<file path="config.mk">
export PLATFORM = asap7
export DESIGN_NAME = program_loader
export DESIGN_NICKNAME = d
export VERILOG_FILES = /design/src/rtl/program_loader.sv
export SDC_FILE = /design/constraint.sdc
export NUM_CORES = 1
export LEC_CHECK = 0
export ABC_AREA = 1
export CAP_MARGIN = 25
export CORE_UTILIZATION = 55
export CORNER = TC
export DETAILED_ROUTE_END_ITERATION = 7
export DONT_BUFFER_PORTS = 1
export MAX_ROUTING_LAYER = M5
export PLACE_DENSITY_LB_ADDON = 0.25
export SLEW_MARGIN = 10
export SYNTH_ARGS = -nofsm -noshare
export SYNTH_HDL_FRONTEND = slang
export SYNTH_SLANG_ARGS = --single-unit
</file>
<file path="constraint.sdc">
# times in ps, capacitances in fF
create_clock -name clk -period 225 [get_ports clk]
set_input_delay 33.75 -clock clk [delete_from_list [all_inputs] [get_ports clk]]
set_output_delay 33.75 -clock clk [all_outputs]
set_load 5 [all_outputs]
</file>
<file path="src/rtl/program_loader.sv">
`timescale 1ns/1ps
`default_nettype none
// ============================================================================
// Module      : program_loader
// Description : Bus initiator that copies a byte stream into Memory before the
//               CPU runs. Holds the CPU in reset while loading. Each accepted
//               byte becomes one write at LOAD_BASE+index (mod 2**ADDR_W).
//               Optional build macro LOADER_VERIFY_EN adds a read-back check
//               after every write; a mismatch parks the loader in ERROR.
// Revision    : 1.0 - initial release
// ============================================================================
module program_loader #(
    parameter int ADDR_W    = 6,
    parameter int DATA_W    = 8,
    parameter int LOAD_BASE = 0,
    parameter int LOAD_LEN  = 64
) (
    input  logic              clk,
    input  logic              reset,
    input  logic              start,
    input  logic [DATA_W-1:0] in_data,
    input  logic              in_valid,
    output logic              in_ready,
    output logic [ADDR_W-1:0] adr_bus,
    output logic [DATA_W-1:0] data_bus_out,
    input  logic [DATA_W-1:0] data_bus_in,
    output logic              rd_mem,
    output logic              wr_mem,
    output logic              cpu_hold,
    output logic              busy,
    output logic              done,
    output logic              err,
    output logic [ADDR_W:0]   byte_count
);

    // ------------------------------------------------------------------
    // Constants
    // ------------------------------------------------------------------
    localparam logic [ADDR_W-1:0] c_BASE = (ADDR_W)'(LOAD_BASE);
    localparam logic [ADDR_W:0]   c_LEN  = (ADDR_W+1)'(LOAD_LEN);
    localparam logic [ADDR_W:0]   c_LAST = (ADDR_W+1)'(LOAD_LEN - 1);

    localparam logic [2:0] c_IDLE       = 3'd0;
    localparam logic [2:0] c_WAIT_BYTE  = 3'd1;
    localparam logic [2:0] c_WRITE      = 3'd2;
`ifdef LOADER_VERIFY_EN
    localparam logic [2:0] c_VERIFY_RD  = 3'd3;
    localparam logic [2:0] c_VERIFY_CHK = 3'd4;
`endif
    localparam logic [2:0] c_DONE       = 3'd5;
    localparam logic [2:0] c_ERROR      = 3'd6;

    // ------------------------------------------------------------------
    // State and datapath
    // ------------------------------------------------------------------
    logic [2:0]        r_state;
    logic [2:0]        w_state_nxt;
    logic [DATA_W-1:0] r_byte;
    logic [ADDR_W-1:0] r_adr;
    logic [ADDR_W:0]   r_count;
    logic              w_start_ok;
    logic              w_accept;

    // start is only honoured from the resting states
    assign w_start_ok = start && ((r_state == c_IDLE) || (r_state == c_DONE) ||
                                  (r_state == c_ERROR));
    // in_ready is asserted exactly in WAIT_BYTE, so this is the handshake
    assign w_accept   = in_valid && (r_state == c_WAIT_BYTE);

`ifndef LOADER_VERIFY_EN
    // Read-back data is meaningless without the verify stage
    logic w_unused_din;
    assign w_unused_din = ^data_bus_in;
`endif

    // State register
    always_ff @(posedge clk or negedge reset) begin
        if (!reset) begin
            r_state <= c_IDLE;
        end else begin
            r_state <= w_state_nxt;
        end
    end

    // Next-state logic
    always_comb begin
        w_state_nxt = r_state;
        case (r_state)
            c_IDLE, c_DONE, c_ERROR: begin
                if (start) w_state_nxt = c_WAIT_BYTE;
            end
            c_WAIT_BYTE: begin
                if (in_valid) w_state_nxt = c_WRITE;
            end
            c_WRITE: begin
`ifdef LOADER_VERIFY_EN
                w_state_nxt = c_VERIFY_RD;
`else
                w_state_nxt = (r_count == c_LAST) ? c_DONE : c_WAIT_BYTE;
`endif
            end
`ifdef LOADER_VERIFY_EN
            c_VERIFY_RD: begin
                w_state_nxt = c_VERIFY_CHK;
            end
            c_VERIFY_CHK: begin
                // r_count already includes the byte under test
                if (data_bus_in != r_byte) begin
                    w_state_nxt = c_ERROR;
                end else if (r_count == c_LEN) begin
                    w_state_nxt = c_DONE;
                end else begin
                    w_state_nxt = c_WAIT_BYTE;
                end
            end
`endif
            default: w_state_nxt = c_IDLE;
        endcase
    end

    // Byte latch, target address and count; address is frozen at accept
    // time so the verify read reuses it after the count has advanced
    always_ff @(posedge clk or negedge reset) begin
        if (!reset) begin
            r_byte  <= '0;
            r_adr   <= '0;
            r_count <= '0;
        end else begin
            if (w_start_ok) begin
                r_count <= '0;
            end
            if (w_accept) begin
                r_byte <= in_data;
                r_adr  <= c_BASE + r_count[ADDR_W-1:0];
            end
            if (r_state == c_WRITE) begin
                r_count <= r_count + 1'b1;
            end
        end
    end

    assign byte_count = r_count;

    // Output decode, purely from state so strobes drop with async reset
    always_comb begin
        in_ready     = 1'b0;
        wr_mem       = 1'b0;
        rd_mem       = 1'b0;
        adr_bus      = '0;
        data_bus_out = '0;
        busy         = 1'b0;
        cpu_hold     = 1'b0;
        done         = 1'b0;
        err          = 1'b0;
        case (r_state)
            c_WAIT_BYTE: begin
                in_ready = 1'b1;
                busy     = 1'b1;
                cpu_hold = 1'b1;
            end
            c_WRITE: begin
                wr_mem       = 1'b1;
                adr_bus      = r_adr;
                data_bus_out = r_byte;
                busy         = 1'b1;
                cpu_hold     = 1'b1;
            end
`ifdef LOADER_VERIFY_EN
            c_VERIFY_RD: begin
                rd_mem   = 1'b1;
                adr_bus  = r_adr;
                busy     = 1'b1;
                cpu_hold = 1'b1;
            end
            c_VERIFY_CHK: begin
                busy     = 1'b1;
                cpu_hold = 1'b1;
            end
            c_ERROR: begin
                err      = 1'b1;
                cpu_hold = 1'b1;
            end
`else
            c_ERROR: begin
                cpu_hold = 1'b1;
            end
`endif
            c_DONE: begin
                done = 1'b1;
            end
            default: begin
            end
        endcase
    end

endmodule
`default_nettype wire

</file>
-- Word-level counts from Yosys, hierarchy flattened
Index checks and enable logic that the tools add are counted.
- logic and storage cells: 35
- output and inout bits: 28
- flip-flop bits (word level): 24
- bits of input ports: 20
- mux-type cells: 13
- equality and inequality tests: 7
- reductions and logical operators: 10
- $add $sub $neg: 1
- operators with widths (kind ; count):
    $mux 7 ; 2
    $mux 3 ; 3
    $pmux 3 s3 ; 1
    $mux 8 ; 1
    $add 7x1->7 const B ; 1
    $eq 7x6->1 const B ; 1
    $eq 3x3->1 const B ; 2
    $mux 6 ; 1
    $reduce_or 3->1 ; 2
    $mux 1 ; 5
    $ne 2x2->1 const B ; 2
    $eq 3x1->1 const B ; 1
    $eq 3x2->1 const B ; 1
    $logic_not 3->1 ; 1
    $logic_and 1x1->1 ; 2
    $logic_or 1x1->1 ; 2
    $reduce_and 2->1 ; 1
    $reduce_bool 2->1 ; 1
    $reduce_or 2->1 ; 1

-- Logic depth before layout (Yosys ltp)
- word-level depth: 6
- depth in mapped cells: 8
- gate-level depth less buffers: 7

-- Worst setup path before layout
Ideal clock, no wire load.
- path kind: register to output
- start: register r_state[2]
- end: output adr_bus[0]
- path buffers: 1
- cell stages (with the launch flop): 6
- arrival: 232.6 ps
- data required time: 191.2 ps
- slack: -41.3 ps
- cell sequence: DFFASRHQNx1 -> NAND2x2 -> NOR2x2 -> INVx3 -> BUFx6f -> NOR2x2
- longest elaborated chain between the ends: 2
- ends and longest elaborated chain (item ; RTL line ; source):
    from (decl) ; 56 ; logic [2:0] r_state;
    from (signal assigned) ; 79 ; r_state <= c_IDLE;
    from (signal assigned) ; 81 ; r_state <= w_state_nxt;
    $eq 3x2->1 ; 155 ; case (r_state)
    $mux 6 ; 155 ;
    to (decl) ; 24 ; output logic [ADDR_W-1:0] adr_bus,
No other way between the ends.

-- Worst setup path after layout
- start: register r_state[0]
- end: output data_bus_out[5]
- longest elaborated chain between the ends: 2
- ends and longest elaborated chain (item ; RTL line ; source):
    $eq 3x2->1 ; 155 ;
    $mux 8 ; 155 ;
    to (decl) ; 25 ; output logic [DATA_W-1:0] data_bus_out,
No other way between the ends.

==> key figures <==
Worst setup path
  – CP Capture Type: output pin
  – CP Launch Type: flop
  – Crit path kind: reg2out
  – Worst EP arrival: between 200 and 250 ps
  – Max FO, Critical Path: 8
  – CP Data Required Time: approximately 190 ps

Die
  – IO Count: between 40 and 50
  – Die Area: 68.4 um^2
  – Core Rows: 22
  – Core Footprint: about 37 um^2
  – Die Wd: 8.27 um
  – Initial core utilization: 0.586
  – Die Y: just over 8 um

Cells and area
  – Area growth, synth to finish: 47.8%
  – ANT cells: 0
  – Area of the multi-input gates: 12.1 um^2
  – Most frequent cells in the layout: BUFx3, DFFASRHQNx1, TIEHIx1
  – Share of cells above drive strength 1: 0.584
  – Most common cell after layout, fill and taps aside: BUFx3
  – Fillcell total: roughly 130
  – FF/Latch Area: between 9 and 10 um^2
  – Nets: approximately 260

STA
  – Crit share post-route: 1.21
  – WHS: roughly 2.2 ps
  – Final Max Slew Viols: 0
  – Worst Tran Pin Value: 103 ps
  – Setup TNS: -1730 ps
  – Fin. Hold Viols: 0
  – Setup ws final: -47.7 ps
  – Final Critical Period: approximately 270 ps
  – # setup viols final: 43
  – Max-Slew Margin vs Limit: 0.678
  – FMAX: 3.67 GHz
  – RSZ-0062 raised after global routing: yes
  – Clk_skew: between 5 and 6 ps

Min path
  – Hold WC Path Type: in2reg

Job
  – Max-Cap Viols: 0

Power and ir drop
  – Pwr/cell area: about 29000 nW/um^2
  – Pleak: roughly 28 nW
  – Peak supply drop: ~11 mV

Routing
  – Avg WL per Cell: between 1.5 and 2 um
  – WL final: 500 um
  – DR vias/cell: roughly 5.6
  – Remaining DRCs: 0
  – Antenna Nets Post-Route: 0
  – Vias: around 1600
  – DRT iter0 DRCs: 19
  – Pre-antenna DRT Iters: 2

Placement
  – GP Congestion: 0.571
  – DP Wirelength: ~280 um
  – Number of buffers added on ports: 0
  – Pre-CTS setup slack: -15.9 ps

Clocking
  – Sink Count: 24
  – Root cell of the clock tree: BUFx2
  – Maximum root-to-sink buffer count: 2
  – CTS tree: built
  – TritonCTS Buffers: 3
  – Clock Latency Late Sink: 49 ps
  – # H-tree levels: 1
  – Worst-path clk slew: 41 ps

Logic synthesis
  – Mapped Cells: 146
  – Yosys warnings: 1
  – Seq/Total Area, Yosys: 0.421
  – Post-Syn Area per Cell: 0.148 um^2
  – Synth unique cells: 24
  – Post-Syn Area: about 22 um^2
  – FF+latch count, synth: 24

Global route
  – GRT Total Usage: 0.114
  – Busiest grt layer: M2
  – GR Util M4: 0.0270
  – GRT overflow: 0
  – Largest net degree at the start of global routing: 25
  – Global-route wire length before repair: between 700 and 800 um
  – M3 Usage GRT: 0.183
  – Vias in the first global route: ~1500
  – M2 Resource Use GR: 0.187

Outcome
  – Outcome: complete, but fails checks
  – Failing checks: setup timing
## power breakdown
| group | switching (mW) | internal (mW) | leakage [nW] |
|---|---|---|---|
| combinational | 0.329 | 0.269 | 23.9 |
| sequential | 0.0636 | 0.185 | 4.12 |
| clock | 0.0371 | 0.0287 | 0.443 |
## kinds of logic (layout without fill, tap and decap cells)
kind of cell	after synthesis	in the layout	share of synthesized area
simple gates	62	62	0.317
compound gates	32	32	0.158
xor+xnor	2	2	0.0148
other cells	2	26	0.00405
flops	24	24	0.421
buf+inv	24	92	0.0856
## synth_stat cells, drive strengths merged
cell	n	share of area
TIELO	1	0.0020
AO21	4	0.016
AOI21	3	0.016
NAND3	5	0.037
NOR2	28	0.15
AND2	2	0.0081
DFFASRHQN	24	0.42
NAND2	26	0.11
INV	16	0.037
OA21	14	0.066
BUF	8	0.049
XOR2	2	0.015
TIEHI	1	0.0020
NOR3	1	0.0074
OAI21	11	0.059
## layout make-up
class	instances	area share
Tie cell	26	0.0356
Tap cell	44	0.0401
Sequential cell	24	0.285
Inverter	16	0.0306
Multi-Input combinational cell	96	0.377
Timing Repair inverter	1	0.00319
Timing Repair Buffer	71	0.216
Clock buffer	4	0.0123
## path summary, 6_finish.rpt
| check | startpoint | endpoint | slack (ps) | depth (start not counted) |
|---|---|---|---|---|
| worst max-delay path | r_state[0]$_DFFE_PN0P_ | data_bus_out[5] | -48 | 5 |
| worst min-delay path | start | r_state[1]$_DFFE_PN0P_ | 2 | 3 |
| worst max register to register | r_state[0]$_DFFE_PN0P_ | r_byte[3]$_DFFE_PN0P_ | -47 | 10 |
| worst min register to register | byte_count[1]$_DFFE_PN0P_ | byte_count[1]$_DFFE_PN0P_ | 73 | 2 |
| max in group asynchronous | reset | byte_count[2]$_DFFE_PN0P_ | 190 | 2 |
| min in group asynchronous | reset | r_byte[7]$_DFFE_PN0P_ | 9 | 2 |
## metrics by stage
| step | std cells | util | power (mW) | area [um^2] |
|---|---|---|---|---|
| 6_report | 282 | 0.866 | 0.913 | 32.0 |
| 3_5_place_dp | 228 | 0.681 | 0.676 | 25.1 |
| 2_1_floorplan | 170 | - | 0.621 | 22.8 |
| 5_1_grt | 282 | 0.866 | 0.941 | 32.0 |
| 4_1_cts | 270 | 0.804 | 0.834 | 29.7 |
| 3_3_place_gp | 228 | 0.681 | 0.669 | 25.1 |
## state kept, by name (all words and copies together) (netlist names)
register	cells
byte_count	7
r_byte	8
r_adr	6
r_state	3
## layer usage
layer | part of all wire | up-vias | wire (um)
M1 | - | 604 | -
M2 | 0.34 | 857 | 168
M3 | 0.52 | 111 | 262
M4 | 0.10 | 21 | 50
M5 | 0.036 | 0 | 18
M6 | 0 | 0 | 0
M7 | 0 | - | 0
## worst max-delay path, stage by stage, from the launching register on
cell	delay [ps]
DFFASRHQNx1	68
BUFx6f	24
NAND2x2	14
NOR2x2	27
INVx8	23
NOR2x2	25
## what timing repair did
action                     CTS  global route
setup endpoints to repair   43            46
hold buffers                20             0
pin swaps                   11            12
setup buffers               16            14
resized for setup           31            21
gates cloned                 3             0
hold endpoints to repair    34             0
No activity file was read; power rests on OpenSTA's default activity.
